[src/rtl/pipe_skid.sv]
// Two-entry elastic pipeline stage: a main register feeding o_data and a skid
// register that absorbs one extra beat so o_ready never depends on i_ready.
module pipe_skid #(
    parameter int DATA_WIDTH        = 32,
    parameter bit FLUSH_CLEARS_DATA = 1'b1
) (
    input  logic                  clk,
    input  logic                  rst,
    input  logic                  flush,
    input  logic                  i_valid,
    input  logic [DATA_WIDTH-1:0] i_data,
    output logic                  o_ready,
    output logic                  o_valid,
    output logic [DATA_WIDTH-1:0] o_data,
    input  logic                  i_ready,
    output logic [1:0]            o_occupancy
);

    typedef enum logic [1:0] {
        EMPTY = 2'd0,
        FULL  = 2'd1,
        SKID  = 2'd2
    } state_t;

    state_t                state_q, state_d;
    logic [DATA_WIDTH-1:0] main_q, main_d;
    logic [DATA_WIDTH-1:0] skid_q, skid_d;
    logic                  in_xfer;
    logic                  out_xfer;

    // Ready is forced low during reset; otherwise it depends only on registered state.
    assign o_ready     = ~rst & (state_q != SKID);
    assign o_valid     = (state_q != EMPTY);
    assign o_data      = main_q;
    assign o_occupancy = state_q;

    assign in_xfer  = i_valid & o_ready;
    assign out_xfer = o_valid & i_ready;

    always_comb begin
        state_d = state_q;
        main_d  = main_q;
        skid_d  = skid_q;
        if (flush) begin
            state_d = EMPTY;
            if (FLUSH_CLEARS_DATA) begin
                main_d = '0;
                skid_d = '0;
            end
        end else begin
            case (state_q)
                EMPTY: begin
                    if (in_xfer) begin
                        main_d  = i_data;
                        state_d = FULL;
                    end
                end
                FULL: begin
                    if (in_xfer && out_xfer) begin
                        main_d = i_data;
                    end else if (out_xfer) begin
                        state_d = EMPTY;
                    end else if (in_xfer) begin
                        skid_d  = i_data;
                        state_d = SKID;
                    end
                end
                SKID: begin
                    if (out_xfer) begin
                        main_d  = skid_q;
                        state_d = FULL;
                    end
                end
                default: begin
                    state_d = EMPTY;
                end
            endcase
        end
    end

    always_ff @(posedge clk or posedge rst) begin
        if (rst) begin
            state_q <= EMPTY;
            main_q  <= '0;
            skid_q  <= '0;
        end else begin
            state_q <= state_d;
            main_q  <= main_d;
            skid_q  <= skid_d;
        end
    end

endmodule

[config.mk]
export PLATFORM = ihp-sg13g2
export DESIGN_NAME = pipe_skid
export DESIGN_NICKNAME = d
export VERILOG_FILES = /design/src/rtl/pipe_skid.sv
export SDC_FILE = /design/constraint.sdc
export NUM_CORES = 1
export LEC_CHECK = 0
export ABC_AREA = 1
export BUFFER_PORTS_ARGS = -buffer_cell sg13g2_buf_4
export CAP_MARGIN = 20
export CORE_MARGIN = 24
export CORE_UTILIZATION = 25
export CTS_CLUSTER_SIZE = 5
export DETAILED_ROUTE_END_ITERATION = 8
export PLACE_DENSITY_LB_ADDON = 0.12
export REMOVE_ABC_BUFFERS = 1
export SYNTH_ARGS = -nofsm -noshare
export SYNTH_HDL_FRONTEND = slang
export SYNTH_SLANG_ARGS = --single-unit
[constraint.sdc]
create_clock -name clk -period 2.3 [get_ports clk]
set_input_delay 0.46 -clock clk [delete_from_list [all_inputs] [get_ports clk]]
set_output_delay 0.46 -clock clk [all_outputs]
set_load 0.03 [all_outputs]
* Word-level counts from Yosys, hierarchy flattened *
Cells that the tools add are included.

storage, ports and cells
  register bits after elaboration = 66
  input port bits = 37
  output and inout port bits = 36
  logic and storage cells = 42

cells by class
  equality and inequality tests = 10
  muxes and demuxes = 16
  bitwise logic cells = 4
  reduce and logical (&&, ||, !) cells = 9

operator list
  cell                number
  $mux 32             8
  $pmux 32 s3         1
  $mux 2              6
  $ne 3x3->1 const B  4
  $reduce_and 4->1    3
  $ne 2x2->1 const B  3
  $pmux 2 s3          1
  $reduce_bool 2->1   3
  $ne 4x4->1 const B  1
  $reduce_bool 4->1   1
  $and 1x1->1         3
  $eq 2x1->1 const B  1
  $eq 2x2->1 const B  1
  $logic_not 2->1     1
  $logic_and 1x1->1   1
  $not 1->1           1

* Depth between registers and ports, before layout *
Gate-level depths: netlist of run 1.

  word-level depth = 8
  mapped depth = 9
  gate-level depth less buffers = 8

* Worst setup path before layout of run 1 *
OpenSTA, ideal clock, no wires.

  path type = input -> register
  from = in rst
  to = reg main_q[10] (netlist: o_data[10])
  library setup time = 0.119 ns
  data arrival time = 2.244 ns
  data required time = 2.181 ns
  setup slack = -0.063 ns
  stages on the path = 8
  buffers on the path = 1
  path through = inv_1 -> nand3_1 -> nand3_1 -> nand2_2 -> nor2_2 -> buf_8 -> nor2_1 -> nor2_2

on the way
  cells in the longest elaborated chain, start to end = 6
  elaborated cells between the ends (all ways) = 7
  classes of those cells = eq/ne (2); bitwise (3); reduce/logical (2)

RTL lines
  element                       line  text
  start: declaration            8     input logic rst,
  $not 1->1 *                   32    assign o_ready = ~rst & (state_q != SKID);
  $and 1x1->1 *                 32
  $and 1x1->1 *                 37    assign in_xfer = i_valid & o_ready;
  $logic_and 1x1->1             59    if (in_xfer && out_xfer) begin
  $ne 3x3->1 (no line)          --
  $reduce_and 4->1 (no line) *  --
  end signal: assignment        88    main_q <= main_d;
  end: declaration              26    logic [DATA_WIDTH-1:0] main_q, main_d;

Every way passes the cells marked *; elsewhere a longest branch is shown, timed or not.
A chain may end at the register's enable or synchronous reset.

* Worst setup path in the final report of run 1 *
  from = reg state_q[1] (netlist: o_occupancy[1])
  to = reg main_q[11] (netlist: o_data[11])

on the way
  cells in the longest elaborated chain, start to end = 6
  elaborated cells between the ends (all ways) = 16
  classes of those cells = eq/ne (6); mux (2); bitwise (3); reduce/logical (5)

RTL lines
  element                     line  text
  start: declaration          25    state_t state_q, state_d;
  start signal: assignment    87    state_q <= state_d;
  $ne 2x2->1                  32
  $and 1x1->1                 32
  $and 1x1->1                 37
  $logic_and 1x1->1           59
  $ne 3x3->1 (no line)        --
  $reduce_and 4->1 (no line)  --

Parallel ways exist; a longest one is shown, timed or not.

==> out/qor.yml, run 1 <==
timing.critical_path.from_type: "flip-flop"
diodes: 0
timing.critical_path.to_type: "flip-flop"
max-clock-path-buffers: 2
clock_tree.htree_level_count: 4
share_of_the_yosys_chip_area_belonging_to_registers_pct: 53.7
postCtsSetupRepairBufs: 0
failed_checks: "max-fanout violations"
num-nets-final: 534
crit_type: "flip-flop to flip-flop"
placeableCoreArea_um2: 23400
clock-sinks: 66
fmax_mhz: 635
layout.core_utilization_pct: 34.1
final_cell_area_um2: 7990
drtPass1Iterations: 4
synth_cells: 383
die_area_um2: 41300
multi_input_gate_area_in_the_final_layout_um2: 2290
peakVddDrop_v: 0.0101
avgViaCountPerCell: 5.56
setup_repair_after_global_routing_missed_its_margin: "no"
cap_violations: 0
ff_latch_area_um2: 3230
max_slew.worst_pin.slew_ns: 0.324
routed_wirelength_um: 13700
final_common_cell: "sg13g2_buf_4"
synth_area_per_cell_um2: 15.7
top_library_cells_by_usage_in_the_layout_fill_and_taps_aside: "72 x sg13g2_buf_4, 70 x sg13g2_nand2_1, 66 x sg13g2_dfrbpq_1, 58 x sg13g2_nor2_2, 53 x sg13g2_inv_1"
drv_fanout: 1
cts_tree: "done"
pre_cts_slack_ns: 0.542
worst_ep_arrival_time_ns: 1.75
via_count: 2831
cts_repair_resize_count: 0
antenna_nets_post_route: 0
pwr_density_cell_nw_per_um2: 511
grt_max_degree: 17
placementRows: 40
mappedNetlistArea_um2: 6020
setup_viol: 0
fin_setup_tns_ns: 0
placed_area_um2: 7160
n_fill_cell: 1568
leakagePower_nw: 1020
library_cells_used_by_synthesis: 19
drt_drc_violations_left: 0
yosysWarnings: 1
critPathTopFamily: "simple AND/OR/NAND/NOR gates"
drt-wirelength-per-cell_um: 26.8
total_power_mw: 4.08
maxSlewViolCount: 0
instances_no_fill: 509
min_period_ns: 1.58
fin_crit_sh_pct: 68.5
syn2layout_area_growth_pct: 32.7
drt_iter0_drc: 52
worst_clock_skew_ns: 0.00331
timing.critical_path.cells: "inv_2 -> nor2_1 -> nand2_1 -> buf_1 -> buf_1 -> a22oi_1 -> nor3_1 -> nor2_2"
number_of_buffers_added_to_fix_hold_violations_after_cts: 0
drive_gt1_share_pct: 30.5
synth-seq-cells: 66
numPortBuffers: 72
worst_path_largest_cell_delay_ns: 0.31
critical_path.max_fanout: 8
outcome: "finished with violations"
crit_path_frequent_cell: "sg13g2_buf_1"
finalWeightedCongestion: 0.499
clk-insertion-delay-late_ns: 0.29
max_slew_headroom_at_the_worst_pin_pct: 87.1
grt_usage_pct: 4.62
clock_tree.root_cell: "sg13g2_buf_8"
min_path_type: "flip-flop to flip-flop"
grt_antenna_before_repair: 0
postLayoutSetupSlackWorst_ns: 0.724
n_tap_cell: 0
first_global_vias: 3202
die_height_um: 203
critical_path.n_buffers_inverters: 3
worst_path_max_delay_cell: "sg13g2_nand2_1"
worst_ep_required_time_ns: 2.48
dp.final_hpwl_um: 10700
grt_first_pass_wirelength_um: 21600
die-width_um: 203
clk_transition_reported_paths_ns: 0.03
final_hold_viol_count: 0
grt_overflow: 0
pin_count: 73
hold_slack_ns: 0.286
cts-buffers-inserted: 17
initial_core_util_pct: 25.7
r2r_setup_slack_ns: 0.72
post-place-cells: 478
## layout make-up
type / instances / share of cell area (%)
timing repair buffer: 122 / 17.7
sequential: 66 / 40.5
inverter: 41 / 2.84
clock inverter: 14 / 0.954
clock buffer: 17 / 9.38
multi-input combinational: 249 / 28.6
## power breakdown
group	switching [mW]	internal, mW
clock	0.433	1.06
sequential	0.0813	1.80
combinational	0.409	0.301
## state kept, by name, summed over array words and instances (netlist names)
signal / count
o_data: 32
o_occupancy: 2
skid_q: 32
## cells by family after synthesis
| family | synth area share, % |
|---|---|
| and+or+nand+nor | 26.9 |
| buffers and inverters | 8.29 |
| AOI/OAI and AO/OA | 11.1 |
| DFF | 53.7 |
## tightest hold or removal path, cell delays in order, from the launching register on
cell and delay (ns):
sg13g2_dfrbpq_1 0.17, sg13g2_nand2_1 0.04, sg13g2_o21ai_1 0.04
## Yosys cell counts
cell	count	area (µm²)
sg13g2_nand2_1	70	508
sg13g2_dfrbpq_1	66	3230
sg13g2_nor2_2	58	631
sg13g2_inv_1	39	212
sg13g2_nor3_1	34	308
sg13g2_o21ai_1	33	299
sg13g2_a22oi_1	32	347
sg13g2_buf_1	12	87.1
sg13g2_nor2_1	12	87.1
sg13g2_buf_2	11	99.8
sg13g2_nand3_1	5	45.4
sg13g2_buf_8	3	70.8
sg13g2_inv_2	2	14.5
sg13g2_a21oi_1	1	9.07
sg13g2_a21oi_2	1	14.5
sg13g2_and2_1	1	9.07
sg13g2_buf_4	1	14.5
sg13g2_nand2_2	1	10.9
sg13g2_nor3_2	1	16.3
## layer usage
layer / global-route usage (%) / wire length (µm) / vias up
Metal3: 8.20 / 6750 / 4
Metal1: - / - / 1536
Metal5: 0 / 0 / -
Metal4: 0 / 23 / 0
Metal2: 10.5 / 6870 / 1291
## final timing paths
path	startpoint	to	cells after the start
max	o_occupancy[1]$_DFFE_PP0P_	o_data[11]$_DFFE_PP0P_	8
min in group asynchronous	rst	skid_q[13]$_DFFE_PP0P_	2
min	skid_q[6]$_DFFE_PP0P_	skid_q[6]$_DFFE_PP0P_	2
max in group asynchronous	rst	o_data[17]$_DFFE_PP0P_	5
max reg2reg	o_occupancy[1]$_DFFE_PP0P_	o_data[11]$_DFFE_PP0P_	8
min reg2reg	skid_q[6]$_DFFE_PP0P_	skid_q[6]$_DFFE_PP0P_	2
Note: power is estimated with default switching activity, not from simulation.
==> run 2, diff against run 1 <==
==> constraint.sdc (replaced) <==
create_clock -name clk -period 1.34 [get_ports clk]
set_input_delay 0.268 -clock clk [delete_from_list [all_inputs] [get_ports clk]]
set_output_delay 0.268 -clock clk [all_outputs]
set_load 0.03 [all_outputs]
==> run 2 against run 1 <==
Net effect:
- critical path depth is 1 lower
- non-clock buffer count is 11 higher
- the flow still finishes with violations (max-fanout violations)
- register-to-register slack worse by 0.58 ns
- hold slack worse by 0.12 ns
- clock skew hardly changed
- global-route usage hardly changed
- first-iteration DRC count is 130% higher
- worst setup slack worse by 0.58 ns
- maximum frequency is 31% higher
- utilization is 0.93 points higher
==> out/qor.yml, run 2 (synthesis results as in run 1) <==
max-clock-path-buffers: 2
max_slew.worst_pin.slew_ns: 0.248
pre_cts_slack_ns: 0.0530
instances_no_fill: 520
cts-buffers-inserted: 17
worst_ep_arrival_time_ns: 1.37
placeableCoreArea_um2: 23400
grt_usage_pct: 4.57
routed_wirelength_um: 13900
final_common_cell: "sg13g2_buf_4"
n_tap_cell: 0
crit_type: "flip-flop to flip-flop"
fin_crit_sh_pct: 89.5
antenna_nets_post_route: 0
final_hold_viol_count: 0
dp.final_hpwl_um: 11100
min_period_ns: 1.20
cts_repair_resize_count: 0
min_path_type: "input pin to flip-flop"
pwr_density_cell_nw_per_um2: 860
worstHoldStart: "i_data[20]"
grt_first_pass_wirelength_um: 21100
outcome: "finished with violations"
timing.critical_path.to_type: "flip-flop"
regToRegEndpoint: "o_data[2]$_DFFE_PP0P_"
metal2_length_um: 6940
cap_violations: 0
failed_checks: "max-fanout violations"
top_signal_layer_used: "Metal4"
clk_transition_reported_paths_ns: 0.03
avgViaCountPerCell: 5.49
cts_tree: "done"
maxSlewViolCount: 0
placementRows: 40
layout.core_utilization_pct: 35.0
fmax_mhz: 834
total_power_mw: 7.06
worst_ep_required_time_ns: 1.51
initial_core_util_pct: 25.7
drive_gt1_share_pct: 34.0
drv_fanout: 1
die-width_um: 203
clock_tree.htree_level_count: 4
worst_r2r_startpoint: "o_occupancy[1]$_DFFE_PP0P_"
die_area_um2: 41300
final_cell_area_um2: 8200
grt_antenna_before_repair: 0
first_global_vias: 3077
peakVddDrop_v: 0.0157
clock-sinks: 66
pin_count: 73
setup_viol: 0
post-place-cells: 489
finalWeightedCongestion: 0.500
clk-insertion-delay-late_ns: 0.29
diodes: 0
timing.critical_path.from_type: "flip-flop"
drt_iter0_drc: 120
die_height_um: 203
syn2layout_area_growth_pct: 36.3
detailroute.wirelength.metal4_um: 108
postCtsSetupRepairBufs: 0
number_of_buffers_added_to_fix_hold_violations_after_cts: 0
num-nets-final: 545
setup_repair_after_global_routing_missed_its_margin: "no"
grt_overflow: 0
ff_latch_area_um2: 3230
number_of_cells_on_the_worst_hold_path: 3
route.metal3.wl_um: 6870
numPortBuffers: 72
drtPass1Iterations: 4
drt-wirelength-per-cell_um: 26.8
fin_setup_tns_ns: 0
via_count: 2855
n_fill_cell: 1555
grt_max_degree: 17
top_library_cells_by_usage_in_the_layout_fill_and_taps_aside: "78 x sg13g2_buf_4, 70 x sg13g2_nand2_1, 66 x sg13g2_dfrbpq_1, 59 x sg13g2_nor2_2, 53 x sg13g2_inv_1"
min_to: "skid_q[20]$_DFFE_PP0P_"
r2r_setup_slack_ns: 0.14
hold_slack_ns: 0.170
leakagePower_nw: 1010
clock_tree.root_cell: "sg13g2_buf_8"
max_slew_headroom_at_the_worst_pin_pct: 90.1
number_of_cell_instances_on_the_worst_register_to_register_path: 7
placed_area_um2: 7370
drt_drc_violations_left: 0
critical_path.max_fanout: 8
postLayoutSetupSlackWorst_ns: 0.140
worst_clock_skew_ns: 0.00316
multi_input_gate_area_in_the_final_layout_um2: 2300
[run 2: cell types whose count changed in the layout (fill, tap and decap cells not counted), sizes merged]
cell  change
buf      +11
[run 2: worst max-delay path: stages (launching register included)]
cell             delay [ns]
sg13g2_dfrbpq_1        0.18
sg13g2_buf_1           0.11
sg13g2_nor3_1          0.19
sg13g2_a21oi_2         0.12
sg13g2_buf_4           0.13
sg13g2_buf_1           0.12
sg13g2_nor3_1          0.17
sg13g2_nor2_2          0.06
[run 2: report_power, final]
part	total [mW]	switching [mW]	internal [mW]
sequential	3.22	0.140	3.08
clock	2.55	0.737	1.81
combinational	1.29	0.716	0.569
[run 2: worst max path at each step]
stage	startpoint	endpoint	slack [ns]	cells after the start
floorplan	o_occupancy[1]$_DFFE_PP0P_	skid_q[10]$_DFFE_PP0P_	-1.55	6
global placement	i_ready	o_data[14]$_DFFE_PP0P_	0.08	8
detailed placement	i_valid	skid_q[17]$_DFFE_PP0P_	0.05	8
CTS	o_occupancy[0]$_DFFE_PP0P_	o_ready	0.02	4
global route	o_occupancy[0]$_DFFE_PP0P_	skid_q[17]$_DFFE_PP0P_	0.003	7
finish	o_occupancy[1]$_DFFE_PP0P_	o_data[2]$_DFFE_PP0P_	0.14	7
[run 2: layer usage]
layer | track usage (%) | vias to the layer above
Metal5 | 0 | -
Metal4 | 0 | 0
Metal3 | 8.53 | 27
Metal2 | 9.86 | 1270
Metal1 | - | 1558
[run 2: layout make-up]
cell class                 instances  area share, %
clock buffer                      17           9.13
clock inverter                    14          0.929
inverter                          41           2.76
multi-input combinational        249           28.0
sequential                        66           39.4
timing repair buffer             133           19.7
==> run 3, diff against run 2 <==
--- a/config.mk
+++ b/config.mk
@@ -9,7 +9,7 @@
 export BUFFER_PORTS_ARGS = -buffer_cell sg13g2_buf_4
 export CAP_MARGIN = 20
 export CORE_MARGIN = 24
-export CORE_UTILIZATION = 25
+export CORE_UTILIZATION = 35
 export CTS_CLUSTER_SIZE = 5
 export DETAILED_ROUTE_END_ITERATION = 8
 export PLACE_DENSITY_LB_ADDON = 0.12
==> run 3 against run 2 <==
Net effect:
- the flow still finishes with violations (max-fanout violations)
- design area decreased by 4.8%
- sequential power about the same
- global-route usage increased by 1.1 points
- largest power group unchanged
- critical endpoint is now o_data[10]$_DFFE_PP0P_
- non-clock buffer count decreased by 1
- register-to-register slack about the same
- critical path type unchanged
==> out/qor.yml, run 3 (synthesis results as in run 1) <==
outcome: "finished with violations"
failed_checks: "max-fanout violations"
drt-wirelength-per-cell_um: 24.6
critical_path.max_fanout: 5
pre_cts_slack_ns: 0.0848
grt_max_degree: 17
drt_iter0_drc: 138
grt_overflow: 0
drtPass1Iterations: 4
crit_type: "flip-flop to flip-flop"
clock-sinks: 66
n_tap_cell: 0
postCtsSetupRepairBufs: 0
pwr_density_cell_nw_per_um2: 767
drv_fanout: 1
comb_power_share_pct: 21.0
post-place-cells: 488
num-nets-final: 544
cts_tree: "done"
postLayoutSetupSlackWorst_ns: 0.141
timing.critical_path.from_type: "flip-flop"
clk_transition_reported_paths_ns: 0.03
die_area_um2: 32100
final_common_cell: "sg13g2_buf_4"
top_library_cells_by_usage_in_the_layout_fill_and_taps_aside: "77 x sg13g2_buf_4, 70 x sg13g2_nand2_1, 66 x sg13g2_dfrbpq_1, 59 x sg13g2_nor2_2, 53 x sg13g2_inv_1"
p_int_mw: 4.57
placementRows: 34
initial_core_util_pct: 35.7
peakVddDrop_v: 0.0119
routed_wirelength_um: 12800
clock_tree.htree_level_count: 4
seq_power_share_pct: 53.7
drt_drc_violations_left: 0
grt_first_pass_wirelength_um: 20200
instances_no_fill: 519
switching_power_mw: 1.43
first_global_vias: 3164
diodes: 0
avgViaCountPerCell: 5.45
power.clock.fraction_pct: 25.3
die-width_um: 179
grt_antenna_before_repair: 0
antenna_nets_post_route: 0
worst_ep_required_time_ns: 1.56
syn2layout_area_growth_pct: 29.8
pin_count: 73
cts-buffers-inserted: 17
maxSlewViolCount: 0
min_period_ns: 1.20
leakagePower_nw: 614
final_hold_viol_count: 0
numPortBuffers: 72
dp.final_hpwl_um: 10200
worst_clock_skew_ns: 0.00509
drive_gt1_share_pct: 34.1
n_fill_cell: 1022
die_height_um: 179
max-clock-path-buffers: 2
power.share.switching_pct: 23.8
setup_viol: 0
placeableCoreArea_um2: 16800
worst_ep_arrival_time_ns: 1.42
fin_crit_sh_pct: 89.5
fmax_mhz: 834
hold_slack_ns: 0.127
timing.critical_path.to_type: "flip-flop"
clk-insertion-delay-late_ns: 0.33
cap_violations: 0
clock_tree.root_cell: "sg13g2_buf_4"
max_slew.worst_pin.slew_ns: 0.241
via_count: 2831
min_path_type: "input pin to flip-flop"
max_slew_headroom_at_the_worst_pin_pct: 90.4
grt_usage_pct: 5.64
setup_repair_after_global_routing_missed_its_margin: "no"
finalWeightedCongestion: 0.480
fin_setup_tns_ns: 0
-- run 3: cell types whose count changed in the layout (fill, tap and decap cells not counted) --
| cell | before | now |
|---|---|---|
| sg13g2_buf_1 | 38 | 37 |
| sg13g2_buf_16 | 16 | 0 |
| sg13g2_buf_2 | 13 | 16 |
| sg13g2_buf_4 | 78 | 77 |
| sg13g2_buf_8 | 5 | 19 |
-- run 3: final timing paths --
check	from	to	slack, ns	cells after the start
max	o_occupancy[1]$_DFFE_PP0P_	o_data[10]$_DFFE_PP0P_	0.14	8
min	i_data[7]	skid_q[7]$_DFFE_PP0P_	0.13	3
min in group asynchronous	rst	o_occupancy[1]$_DFFE_PP0P_	0.29	3
min reg2reg	skid_q[17]$_DFFE_PP0P_	skid_q[17]$_DFFE_PP0P_	0.29	2
max reg2reg	o_occupancy[1]$_DFFE_PP0P_	o_data[10]$_DFFE_PP0P_	0.14	8
max in group asynchronous	rst	skid_q[26]$_DFFE_PP0P_	0.44	5
-- run 3: power by group through the flow --
stage | combinational (mW) | sequential (mW) | clock (mW)
floorplan | 0.468 | 3.45 | 0
global placement | 1.28 | 3.24 | 0
detailed placement | 1.29 | 3.24 | 0
CTS | 1.29 | 3.22 | 1.56
global route | 1.38 | 3.25 | 1.64
finish | 1.26 | 3.22 | 1.52
-- run 3: layout make-up --
type                    instances  area [µm²]  area share, %
clock inverters                14        76.2          0.975
multi-input cells             249        2300           29.4
inverters                      41         227           2.90
flip-flops and latches         66        3230           41.4
clock buffers                  17         392           5.02
repair buffers                132        1590           20.3
-- run 3: through the flow --
step,cell area (µm²),power (mW),utilization [%]
global placement,7340,4.53,43.6
CTS,7800,6.07,46.3
global route,7810,6.27,46.4
finish,7810,6.00,46.4
floorplan,5750,3.92,-
detailed placement,7340,4.54,43.6
-- run 3: what timing repair did --
action | in CTS | in global routing
resized for setup | 0 | 2
hold buffers | 0 | 0
endpoints found under the setup margin | 0 | 31
endpoints found under the hold margin | 0 | 0
-- run 3: worst max-delay path, stage by stage (launching register included) --
cell and delay, ns:
sg13g2_dfrbpq_1 0.18, sg13g2_buf_1 0.12, sg13g2_nor3_1 0.19, sg13g2_a21oi_2 0.11, sg13g2_nor2_2 0.08, sg13g2_buf_1 0.13, sg13g2_buf_1 0.16, sg13g2_nor2_1 0.07
sg13g2_nor2_2 0.04
-- run 3: per-layer routing --
layer / GRT usage (%) / vias to the layer above / wire length, µm
Metal1: - / 1552 / -
Metal2: 13.0 / 1250 / 6490
Metal3: 9.88 / 29 / 6160
Metal4: 0 / 0 / 119
Metal5: 0 / - / 0
